$ cat config.mk
export PLATFORM = ihp-sg13g2
export DESIGN_NAME = adder_unit
export DESIGN_NICKNAME = d
export VERILOG_FILES = /design/src/rtl/adder_pkg.sv /design/src/rtl/adder_pipe_reg.sv /design/src/rtl/adder_unit.sv
export SDC_FILE = /design/constraint.sdc
export NUM_CORES = 1
export LEC_CHECK = 0
export BUFFER_PORTS_ARGS = -buffer_cell sg13g2_buf_4
export CORE_MARGIN = 20
export CORE_UTILIZATION = 30
export CTS_CLUSTER_DIAMETER = 30
export DETAILED_ROUTE_END_ITERATION = 12
export SYNTH_ARGS = -nofsm -noshare
export SYNTH_HDL_FRONTEND = slang
export SYNTH_SLANG_ARGS = --single-unit
export TNS_END_PERCENT = 20
$ cat constraint.sdc
create_clock -name clk -period 2.4 [get_ports clk]
set_clock_uncertainty 0.15 [all_clocks]
set_input_delay 0 -clock clk [delete_from_list [all_inputs] [get_ports clk]]
set_output_delay 0 -clock clk [all_outputs]
set_load 0.005 [all_outputs]
$ cat src/rtl/adder_pkg.sv
// Shared defaults and helpers for the adder unit.
// Optional subtract support is enabled with the ADDER_SUB_EN macro.
package adder_pkg;

    localparam int DEF_DATA_WIDTH  = 16;
    localparam int DEF_PIPE_STAGES = 1;

    typedef enum logic {
        OP_ADD = 1'b0,
        OP_SUB = 1'b1
    } op_e;

    function automatic int max_w(input int a, input int b);
        return (a > b) ? a : b;
    endfunction

endpackage

$ cat src/rtl/adder_pipe_reg.sv
// One valid+data pipeline stage; data holds when the incoming valid is low.
module adder_pipe_reg
    import adder_pkg::*;
#(
    parameter int W = DEF_DATA_WIDTH + 1
) (
    input  logic         clk,
    input  logic         rst,
    input  logic         valid_i,
    input  logic [W-1:0] data_i,
    output logic         valid_o,
    output logic [W-1:0] data_o
);

    logic         valid_q;
    logic [W-1:0] data_q, data_d;

    always_comb data_d = valid_i ? data_i : data_q;

    always_ff @(posedge clk or posedge rst) begin
        if (rst) begin
            valid_q <= 1'b0;
            data_q  <= '0;
        end else begin
            valid_q <= valid_i;
            data_q  <= data_d;
        end
    end

    assign valid_o = valid_q;
    assign data_o  = data_q;

endmodule

$ cat src/rtl/adder_unit.sv
// Pipelined unsigned adder; with ADDER_SUB_EN defined, sub_i selects A-B.
// Result is OUT_W = max(widths)+1 bits, PIPE_STAGES cycles after acceptance.
module adder_unit
    import adder_pkg::*;
#(
    parameter  int DATA_WIDTH_1 = DEF_DATA_WIDTH,
    parameter  int DATA_WIDTH_2 = DEF_DATA_WIDTH,
    parameter  int PIPE_STAGES  = DEF_PIPE_STAGES,
    localparam int OUT_W        = max_w(DATA_WIDTH_1, DATA_WIDTH_2) + 1
) (
    input  logic                    clk,
    input  logic                    rst,
    input  logic                    valid_i,
    input  logic [DATA_WIDTH_1-1:0] data1_i,
    input  logic [DATA_WIDTH_2-1:0] data2_i,
`ifdef ADDER_SUB_EN
    input  logic                    sub_i,
`endif
    output logic                    valid_o,
    output logic [OUT_W-1:0]        data_o
);

    logic [OUT_W-1:0] a_ext, b_ext, res;

    assign a_ext = OUT_W'(data1_i);
    assign b_ext = OUT_W'(data2_i);

`ifdef ADDER_SUB_EN
    op_e op;
    assign op  = sub_i ? OP_SUB : OP_ADD;
    // Wraps mod 2^OUT_W, so the MSB flags A<B.
    assign res = (op == OP_SUB) ? (a_ext - b_ext) : (a_ext + b_ext);
`else
    assign res = a_ext + b_ext;
`endif

    logic [PIPE_STAGES:0]            vld_pipe;
    logic [PIPE_STAGES:0][OUT_W-1:0] dat_pipe;

    assign vld_pipe[0] = valid_i;
    assign dat_pipe[0] = res;

    for (genvar g = 0; g < PIPE_STAGES; g++) begin : g_stage
        adder_pipe_reg #(.W(OUT_W)) u_stage (
            .clk     (clk),
            .rst     (rst),
            .valid_i (vld_pipe[g]),
            .data_i  (dat_pipe[g]),
            .valid_o (vld_pipe[g+1]),
            .data_o  (dat_pipe[g+1])
        );
    end

    assign valid_o = vld_pipe[PIPE_STAGES];
    assign data_o  = dat_pipe[PIPE_STAGES];

endmodule

==> flow_summary.json, run 1 <==
{
  "p_switching_w": 0.000199,
  "drt_iter0_drc": 60,
  "setup.worst_path.class": "input pin to flip-flop",
  "internal_power_w": 0.000732,
  "tightestPinTransition_ns": 0.365,
  "layout_min_cycle_time_ns": 2.07,
  "clk_latency_ns": 0.18,
  "ir_worst_vdd_mv": 1.72,
  "relSlewSlack_pct": 85.4,
  "dpl.hpwl_um": 5100,
  "cts_setup_buffers": 0,
  "maxCapViolCount": 0,
  "grt_pass1_wl_um": 9750,
  "drt-total-wl_um": 6100,
  "io_pins": 53,
  "switching_share_pct": 21.3,
  "leakage_nw": 313,
  "first_global_vias": 1678,
  "rows": 24,
  "worstHoldPathType": "input pin to flip-flop",
  "comb_power_share_pct": 31.3,
  "cp_max_fo": 6,
  "fillers": 547,
  "hold_end": "g_stage[0].u_stage.data_o[5]",
  "tritoncts": "done",
  "power_density_mw_per_mm2": 242,
  "clkSinkCount": 18,
  "r2r_cells": 3,
  "fanout_violations": 0,
  "clock_path_buffers": 2,
  "r2r_setup_slack_ns": 1.36,
  "cp.arrival_ns": 1.99,
  "placed_area_mm2": 0.00343,
  "gp_congestion": 0.508,
  "synth.ff_latch_count": 18,
  "rsz0062_at_grt": "no",
  "setup_tns_ns": 0,
  "synth_xor_area_share_pct": 14.8,
  "hold_depth": 4,
  "setup_viol": 0,
  "num_vias": 1525,
  "critPathRequiredTime_ns": 2.32,
  "crit_path_end_kind": "flip-flop",
  "viasPerCell": 5.59,
  "fin_crit_sh_pct": 86.5,
  "area_growth_pct": 45.8,
  "syn-num-nets": 224,
  "cts_htree_levels": 2,
  "start_kind": "input pin",
  "synthCells": 189,
  "drc": 0,
  "start_util_pct": 31.1,
  "tap_cells": 0,
  "die-area_mm2": 0.0179,
  "hold_violations": 0,
  "nNetsFinal": 308,
  "grt_overflow": 0,
  "grt_max_degree": 9,
  "antenna_found_initial": 0,
  "regToRegStartpoint": "g_stage[0].u_stage.data_o[11]",
  "wl_per_cell_um": 22.3,
  "synth-simple-area-share_pct": 25.7,
  "drive_above_1_share_pct": 21.2,
  "status": "completed",
  "ant_nets": 0,
  "die_w_um": 134,
  "core_mm2": 0.00849,
  "synth_area_mm2": 0.00264,
  "design_area_mm2": 0.00385,
  "die_h_um": 134,
  "p_seq_share_pct": 53.1,
  "synth_compound_area_share_pct": 18.8,
  "yosys_warnings": 1,
  "root_buffer": "buf_4",
  "ys_seq_area_share_pct": 33.4,
  "slew_violations": 0,
  "r2r_end": "g_stage[0].u_stage.data_o[11]",
  "clk_pin_slew_ns": 0.04,
  "syn_area_per_cell_um2": 14.0,
  "ys_types": 26,
  "synth_comb_area_leader": "simple AND/OR/NAND/NOR gates",
  "pwr-share-clk_pct": 15.7,
  "grt_use_total_pct": 4.77,
  "numCtsBuffers": 5,
  "first_pass_iters": 4,
  "muxShareOfSynthArea_pct": 4.80,
  "antenna_cells": 0,
  "worstHoldStart": "data2_i[5]",
  "portBuffers": 52,
  "fmax_mhz": 482
}
## area by class of cell
class / instances / area [um2] / share of cell area [%]
multi-input cells: 160 / 1690 / 44.0
repair buffers: 81 / 1160 / 30.0
flip-flops and latches: 18 / 882 / 22.9
clock inverters: 2 / 10.9 / 0.282
clock buffers: 5 / 72.6 / 1.88
inverters: 7 / 38.1 / 0.989
## through the flow
step	setup WS [ns]	power [W]	util (%)	hold slack, ns	std cells
after floorplan	1.03	0.000612	-	-0.118	189
after global placement	0.865	0.000758	40.4	0.0714	245
after detailed placement	0.773	0.000762	40.4	0.0747	245
after CTS	0.318	0.000941	45.4	0.00195	273
after global routing	0.141	0.000982	45.4	0.0149	273
final	0.325	0.000932	45.4	0.000391	273
## sequential cells by signal, indices dropped and copies added (netlist names)
| register | flops |
|---|---|
| g_stage.u_stage.valid_o | 1 |
| g_stage.u_stage.data_o | 17 |
## repair_timing
action                    in CTS  in global routing
gates resized for setup        0                  0
hold buffers                  21                  0
hold endpoints to repair      15                  0
## per-layer routing
layer	up-vias	global-route usage, %	wire, um
Metal1	845	-	-
Metal2	666	11.3	3130
Metal3	14	8.19	2900
Metal4	0	0	65
Metal5	-	0	0
## critical path, stage by stage
cell,delay [ns]
dlygate4sd3_1,0.35
buf_4,0.10
nand3_1,0.14
and2_1,0.11
a221oi_1,0.31
o21ai_1,0.19
a221oi_1,0.24
and2_1,0.14
o21ai_1,0.05
dlygate4sd3_1,0.37
## power groups by stage
stage	clock [W]	combinational, W	sequential (W)
final	0.000146	0.000291	0.000494
after global routing	0.000162	0.000320	0.000500
after CTS	0.000149	0.000296	0.000496
after detailed placement	0	0.000262	0.000500
after global placement	0	0.000260	0.000499
after floorplan	0	0.000118	0.000493
## cells in the mapped netlist, drive strengths merged
master,n,area [um2]
o21ai,14,127
xnor2,21,305
nand4,1,10.9
or4,2,29.0
and3,3,38.1
buf,4,29.0
nand2b,6,54.4
nand2,17,123
a221oi,5,72.6
dfrbpq,18,882
nand3b,1,12.7
a21o,4,50.8
xor2,6,87.1
nor4,2,21.8
and4,1,14.5
mux2,7,127
a21oi,20,181
a22oi,6,65.1
and2,7,63.5
nor2,15,109
inv,7,38.1
or2,7,65.3
nor3,4,36.3
nor2b,2,18.1
nand3,9,81.6
## logic make-up (layout without fill, tap and decap cells)
| logic type | Yosys count | count (layout) |
|---|---|---|
| simple gates | 77 | 77 |
| compound gates | 49 | 49 |
| xor+xnor | 27 | 27 |
| flops | 18 | 18 |
| buf+inv | 11 | 95 |
| mux | 7 | 7 |
## placed cells by master, fill, tap and decap left out
cell	synthesis	final
nand3b_1	1	1
and2_1	7	7
nor2b_1	2	2
a22oi_1	6	6
o21ai_1	14	14
mux2_1	7	7
a221oi_1	5	5
a21o_1	4	4
nand3_1	9	9
dfrbpq_1	18	18
or2_1	6	6
inv_1	7	9
buf_4	0	57
dlygate4sd3_1	0	21
or4_1	2	2
nor2_1	15	15
buf_1	4	8
nor3_1	4	4
nand4_1	1	1
a21oi_1	20	20
or2_2	1	1
nand2b_1	6	6
nor4_1	2	2
xor2_1	6	6
xnor2_1	21	21
and4_1	1	1
nand2_1	17	17
and3_1	3	3
## worst max path at each step
stage                     from                       endpoint  slack, ns  cells past startpoint
floorplan           data1_i[6]   g_stage[0].u_stage.data_o[9]       1.03                      7
CTS                 data1_i[0]  g_stage[0].u_stage.data_o[11]       0.32                     10
finish              data2_i[0]  g_stage[0].u_stage.data_o[11]       0.33                     10
global route        data2_i[0]  g_stage[0].u_stage.data_o[11]       0.14                     10
global placement    data1_i[6]  g_stage[0].u_stage.data_o[14]       0.86                      8
detailed placement  data1_i[6]  g_stage[0].u_stage.data_o[14]       0.77                      8
No activity file was read; power rests on OpenSTA's default activity.
==> run 2: changes to the inputs <==
--- a/config.mk
+++ b/config.mk
@@ -5,7 +5,10 @@
 export SDC_FILE = /design/constraint.sdc
 export NUM_CORES = 1
 export LEC_CHECK = 0
+export ABC_AREA = 1
+export ABC_CLOCK_PERIOD_IN_PS = 2400
 export BUFFER_PORTS_ARGS = -buffer_cell sg13g2_buf_4
+export CORE_ASPECT_RATIO = 1.1
 export CORE_MARGIN = 20
 export CORE_UTILIZATION = 30
 export CTS_CLUSTER_DIAMETER = 30
==> run 2 against run 1 <==
  * Final cell count is 8.1% lower
  * First-iteration DRC count shrank 38%
  * Synthesized cell count shrank 8.5%
  * Worst setup slack got worse by 0.15 ns
  * Sequential power decreased by 5.3%
  * Sequential share of layout area up 3.6 points
  * Hold slack barely moved
  * Clock-buffer cell count did not move
  * Register-to-register slack better by 0.46 ns
  * Combinational power shrank 26%
==> flow_summary.json, run 2 <==
{
  "dpl.hpwl_um": 3770,
  "drive_above_1_share_pct": 26.7,
  "leakage_nw": 257,
  "first_global_vias": 1286,
  "post-synth-top-area-fraction_pct": 39.8,
  "power_density_mw_per_mm2": 250,
  "first_pass_iters": 4,
  "multi_input_area_mm2": 0.00122,
  "final_core_util_pct": 46.9,
  "fmax_mhz": 450,
  "synth_area_mm2": 0.00221,
  "crit_path_end_kind": "flip-flop",
  "p_switching_w": 0.000171,
  "ys_types": 19,
  "ys_seq_area_share_pct": 39.8,
  "grt_max_degree": 9,
  "clkSinkCount": 18,
  "layoutNonFillerInstCount": 251,
  "num_vias": 1235,
  "maxCapViolCount": 0,
  "pwr-share-clk_pct": 18.1,
  "ir_worst_vdd_mv": 5.13,
  "grt_overflow": 0,
  "numCtsBuffers": 5,
  "die-area_mm2": 0.0159,
  "synthCells": 173,
  "hold_ws_ns": 0.000465,
  "internal_power_w": 0.000661,
  "antenna_cells": 0,
  "max_stage_delay_ns": 0.37,
  "worstHoldPathType": "input pin to flip-flop",
  "start_kind": "input pin",
  "area_growth_pct": 50.2,
  "rsz0062_at_grt": "no",
  "fin_crit_sh_pct": 92.6,
  "ant_nets": 0,
  "drt-total-wl_um": 4660,
  "relSlewSlack_pct": 91.1,
  "core_mm2": 0.00709,
  "cp_cell_sequence": "dlygate4sd3_1 > buf_4 > nand2_2 > o21ai_1 > nand2_2 > nand3_1 > nand3_1 > nand2_2 > nand3_1 > nand2_2 > nand3_1 > nand2_2 > nand2_2 > nand3_1 > nand3_1 > nand2_1 > nand2_2 > nand3_1 > nand2_1 > dlygate4sd3_1 > nand2_1",
  "die_w_um": 122,
  "setup_viol": 0,
  "cp.arrival_ns": 2.14,
  "start_util_pct": 31.2,
  "rows": 23,
  "clk_latency_ns": 0.19,
  "portBuffers": 52,
  "yosysTopAreaCell": "dfrbpq_1",
  "p_seq_share_pct": 56.2,
  "post_cts_resized": 0,
  "nNetsFinal": 286,
  "cts_htree_levels": 2,
  "antenna_found_initial": 0,
  "gp_congestion": 0.493,
  "layout_common_cells": "buf_4, nand2_1, nor2_1, inv_1, dfrbpq_1",
  "synthTopCellsByArea": "dfrbpq_1, nand2_1, nor2_1",
  "hold_violations": 0,
  "tightestPinTransition_ns": 0.223,
  "switching_share_pct": 20.5,
  "root_buffer": "buf_4",
  "die_h_um": 130,
  "setup_tns_ns": 0,
  "synthTopCellsByCount": "nand2_1, nor2_1, dfrbpq_1",
  "grt_pass1_wl_um": 7550,
  "synth_most_common_cell": "nand2_1",
  "cp_max_fo": 3,
  "syn_area_per_cell_um2": 12.8,
  "fanout_violations": 0,
  "clk_pin_slew_ns": 0.04,
  "final-seq-area_um2": 882,
  "critPathRequiredTime_ns": 2.32,
  "wl_per_cell_um": 18.6,
  "status": "completed",
  "clock_path_buffers": 2,
  "io_pins": 53,
  "setup.worst_path.class": "input pin to flip-flop",
  "fillers": 447,
  "syn-num-nets": 208,
  "comb_power_share_pct": 25.7,
  "synth.ff_latch_count": 18,
  "grt_use_total_pct": 4.27,
  "yosys_warnings": 1,
  "tap_cells": 0,
  "drt_iter0_drc": 37,
  "place_inst": 228,
  "layout_min_cycle_time_ns": 2.22,
  "ys.flop_type": "dfrbpq_1",
  "viasPerCell": 4.92,
  "tritoncts": "done",
  "largest_reg_flops": 17,
  "slew_violations": 0,
  "drc": 0,
  "mostFrequentLayoutCell": "buf_4",
  "cp_slowest_cell": "dlygate4sd3_1"
}
[run 2: cell count changes in the layout (fill, tap and decap cells not counted), moves of 8 or more]
cell and change:
nand2_2 +9, inv_1 +9, xnor2_1 -14, nand2_1 +24, o21ai_1 -10, nor2_1 +8
[run 2: power groups by stage]
stage                     combinational [W]  sequential, W  clock [W]
final                              0.000214       0.000468   0.000150
after global placement             0.000195       0.000472          0
after detailed placement           0.000197       0.000472          0
after floorplan                   0.0000891       0.000470          0
after global routing               0.000238       0.000472   0.000168
after CTS                          0.000217       0.000469   0.000154
[run 2: per-layer routing]
| layer | vias up | GRT usage [%] | routed length [um] |
|---|---|---|---|
| Metal4 | 0 | 0 | 40 |
| Metal2 | 516 | 10.3 | 2610 |
| Metal1 | 711 | - | - |
| Metal3 | 8 | 7.02 | 2010 |
| Metal5 | - | 0 | 0 |
[run 2: metrics by stage]
step | area, um2 | total power, W | worst slack [ns]
floorplan | 2210 | 0.000559 | 0.962
global placement | 2990 | 0.000667 | 0.729
detailed placement | 2990 | 0.000669 | 0.696
CTS | 3320 | 0.000840 | 0.147
global route | 3320 | 0.000878 | 0.00508
finish | 3320 | 0.000832 | 0.179
[run 2: cells by family (layout without fill, tap and decap cells)]
group           count (synthesis)  in the layout  share of synthesized area (%)
compound gates                 21             21                           8.77
xor+xnor                       15             15                           9.84
flops                          18             18                           39.8
buf+inv                        19             97                           5.00
simple gates                  100            100                           36.6
[run 2: final timing paths]
kind	from	endpoint	slack [ns]	cells after the start
hold / removal	data1_i[12]	g_stage[0].u_stage.data_o[12]	0.0005	5
hold reg to reg	g_stage[0].u_stage.data_o[14]	g_stage[0].u_stage.data_o[14]	0.15	2
setup / recovery	data2_i[0]	g_stage[0].u_stage.data_o[16]	0.18	21
max in group asynchronous	rst	g_stage[0].u_stage.data_o[3]	1.50	4
setup reg to reg	g_stage[0].u_stage.data_o[0]	g_stage[0].u_stage.data_o[0]	1.82	1
min in group asynchronous	rst	g_stage[0].u_stage.data_o[13]	0.31	3
[run 2: area by class of cell]
cell class	instances	area share, %
Sequential cell	18	26.5
Clock buffer	5	2.18
Timing Repair Buffer	74	31.6
Inverter	16	2.62
Clock inverter	2	0.328
Multi-Input combinational cell	136	36.7
[run 2: what timing repair did]
item                                   CTS  global route
setup buffers                            0             1
setup endpoints to repair                0             1
endpoints found under the hold margin   10             0
hold buffers                            15             0
[run 2: critical path, delay by kind of cell]
family,cells,cell delay [ns]
buffers and inverters,3,0.81
AND/OR/NAND/NOR,17,1.17
AO/OA/AOI/OAI,1,0.15
==> run 3: changes to the inputs <==
--- a/config.mk
+++ b/config.mk
@@ -11,8 +11,9 @@
 export CORE_ASPECT_RATIO = 1.1
 export CORE_MARGIN = 20
 export CORE_UTILIZATION = 30
-export CTS_CLUSTER_DIAMETER = 30
+export CTS_CLUSTER_DIAMETER = 50
 export DETAILED_ROUTE_END_ITERATION = 12
+export SETUP_SLACK_MARGIN = 0.3
 export SYNTH_ARGS = -nofsm -noshare
 export SYNTH_HDL_FRONTEND = slang
 export SYNTH_SLANG_ARGS = --single-unit
==> run 3 against run 2 <==
  * Highest routed layer unchanged
  * Total power rose by 0.16%
  * Fmax is 18% higher
  * Critical endpoint unchanged
  * Critical path depth down 1
  * Clock power hardly changed
  * Sequential power about the same
  * Worst setup slack improved by 0.34 ns
  * Final cell count rose by 0.40%
  * Combinational power is essentially flat
  * Sequential share of layout area fell by 0.20 points
  * Sequential cell count unchanged
==> flow_summary.json, run 3 (synthesis results as in run 2) <==
{
  "status": "completed",
  "clock_path_buffers": 2,
  "cp_cell_sequence": "dlygate4sd3_1 > buf_4 > nand2_2 > o21ai_1 > nand2_2 > nand3_1 > nand3_1 > nand2_2 > nand3_1 > nand2_2 > nand3_1 > nand2_2 > nand2_2 > nand3_1 > nand3_1 > nand2_1 > nand2_2 > nand3_1 > nand2_1 > nand2_1",
  "tritoncts": "done",
  "tightestPinTransition_ns": 0.222,
  "io_pins": 53,
  "cts_setup_buffers": 0,
  "dpl.hpwl_um": 3770,
  "relSlewSlack_pct": 91.1,
  "grt_max_degree": 9,
  "slew_violations": 0,
  "first_global_vias": 1300,
  "nNetsFinal": 287,
  "max_stage_delay_ns": 0.35,
  "largest_reg_flops": 17,
  "cts_htree_levels": 2,
  "place_inst": 228,
  "dp_slack_ns": 0.696,
  "antenna_found_initial": 0,
  "grt_pass1_wl_um": 7620,
  "maxCapViolCount": 0,
  "numCtsBuffers": 5,
  "cp_max_fo": 3,
  "clk_pin_slew_ns": 0.04,
  "crit_path_end_kind": "flip-flop",
  "layout_min_cycle_time_ns": 1.88,
  "gp_congestion": 0.493,
  "viasPerCell": 4.92,
  "fanout_violations": 0,
  "die-area_mm2": 0.0159,
  "root_buffer": "buf_4",
  "layout_common_cells": "buf_4, nand2_1, nor2_1, inv_1, dfrbpq_1",
  "clk_latency_ns": 0.19,
  "drive_above_1_share_pct": 26.6,
  "grt_use_total_pct": 4.30,
  "drt-total-wl_um": 4700,
  "num_vias": 1240,
  "drc": 0,
  "mostFrequentLayoutCell": "buf_4",
  "cp.arrival_ns": 1.80,
  "fmax_mhz": 532,
  "core_mm2": 0.00709,
  "layoutNonFillerInstCount": 252,
  "area_growth_pct": 51.3,
  "worstHoldStart": "data1_i[12]",
  "setup.worst_path.class": "input pin to flip-flop",
  "ant_nets": 0,
  "antenna_cells": 0,
  "rsz0062_at_grt": "no",
  "r2r_end": "g_stage[0].u_stage.data_o[0]",
  "fin_ws_ns": 0.521,
  "critPathRequiredTime_ns": 2.32,
  "hold_depth": 5,
  "portBuffers": 52,
  "ir_worst_vdd_mv": 5.13,
  "hold_violations": 0,
  "rows": 23,
  "start_kind": "input pin",
  "worstHoldPathType": "input pin to flip-flop",
  "first_pass_iters": 4,
  "setup_viol": 0,
  "drt_iter0_drc": 43,
  "regToRegStartpoint": "g_stage[0].u_stage.data_o[0]",
  "power_density_mw_per_mm2": 249,
  "die_w_um": 122,
  "hold_end": "g_stage[0].u_stage.data_o[12]",
  "start_util_pct": 31.2,
  "wl_per_cell_um": 18.6,
  "cp_slowest_cell": "dlygate4sd3_1",
  "leakage_nw": 257,
  "r2r_setup_slack_ns": 1.82,
  "setup_tns_ns": 0,
  "die_h_um": 130,
  "r2r_cells": 1,
  "grt_overflow": 0,
  "tap_cells": 0,
  "fin_crit_sh_pct": 78.3,
  "clkSinkCount": 18
}
run 3: cell count changes in the layout (fill, tap and decap cells not counted), sizes merged:
cell / previous run / this run
buf: 64 / 63
dlygate4sd3: 15 / 17
run 3: how the worst max path moves through the flow:
| stage | from | to | slack, ns |
|---|---|---|---|
| 4_1_cts | data2_i[0] | g_stage[0].u_stage.data_o[16] | 0.52 |
| 2_1_floorplan | data2_i[0] | g_stage[0].u_stage.data_o[16] | 0.96 |
| 5_1_grt | data2_i[0] | g_stage[0].u_stage.data_o[16] | 0.35 |
| 3_3_place_gp | data2_i[0] | g_stage[0].u_stage.data_o[16] | 0.73 |
| 3_5_place_dp | data2_i[0] | g_stage[0].u_stage.data_o[16] | 0.70 |
| 6_report | data2_i[0] | g_stage[0].u_stage.data_o[16] | 0.52 |
run 3: stage by stage:
step / area, um2 / power, W / utilization [%] / hold slack (ns)
finish: 3350 / 0.000834 / 47.2 / 0.000613
global route: 3350 / 0.000880 / 47.2 / 0.0203
CTS: 3350 / 0.000841 / 47.2 / 0.000476
detailed placement: 2990 / 0.000669 / 42.1 / 0.0247
global placement: 2990 / 0.000667 / 42.1 / 0.0138
floorplan: 2210 / 0.000559 / - / -0.118
run 3: critical path: cells and delay by family:
kind | cells | cell delay (ns)
simple gates | 17 | 1.18
buf+inv | 2 | 0.44
compound gates | 1 | 0.17
run 3: power by group:
group / switching (W) / total [W] / internal [W]
clock: 0.0000715 / 0.000151 / 0.0000790
combinational: 0.0000841 / 0.000215 / 0.000131
sequential: 0.0000156 / 0.000468 / 0.000452
run 3: per-layer routing:
layer   track usage, %  routed length [um]
Metal5               0                   0
Metal2            10.4                2630
Metal4               0                  30
Metal3            7.11                2030
run 3: layout make-up:
| type | instances | area [um2] |
|---|---|---|
| Clock buffer | 5 | 72.6 |
| Clock inverter | 2 | 10.9 |
| Fill cell | 444 | 3740 |
| Inverter | 16 | 87.1 |
| Multi-Input combinational cell | 136 | 1220 |
| Sequential cell | 18 | 882 |
| Timing Repair Buffer | 75 | 1080 |
run 3: what timing repair did:
action / in CTS / in global routing
hold buffers: 17 / 0
resized for setup: 0 / 0
hold endpoints to repair: 10 / 0
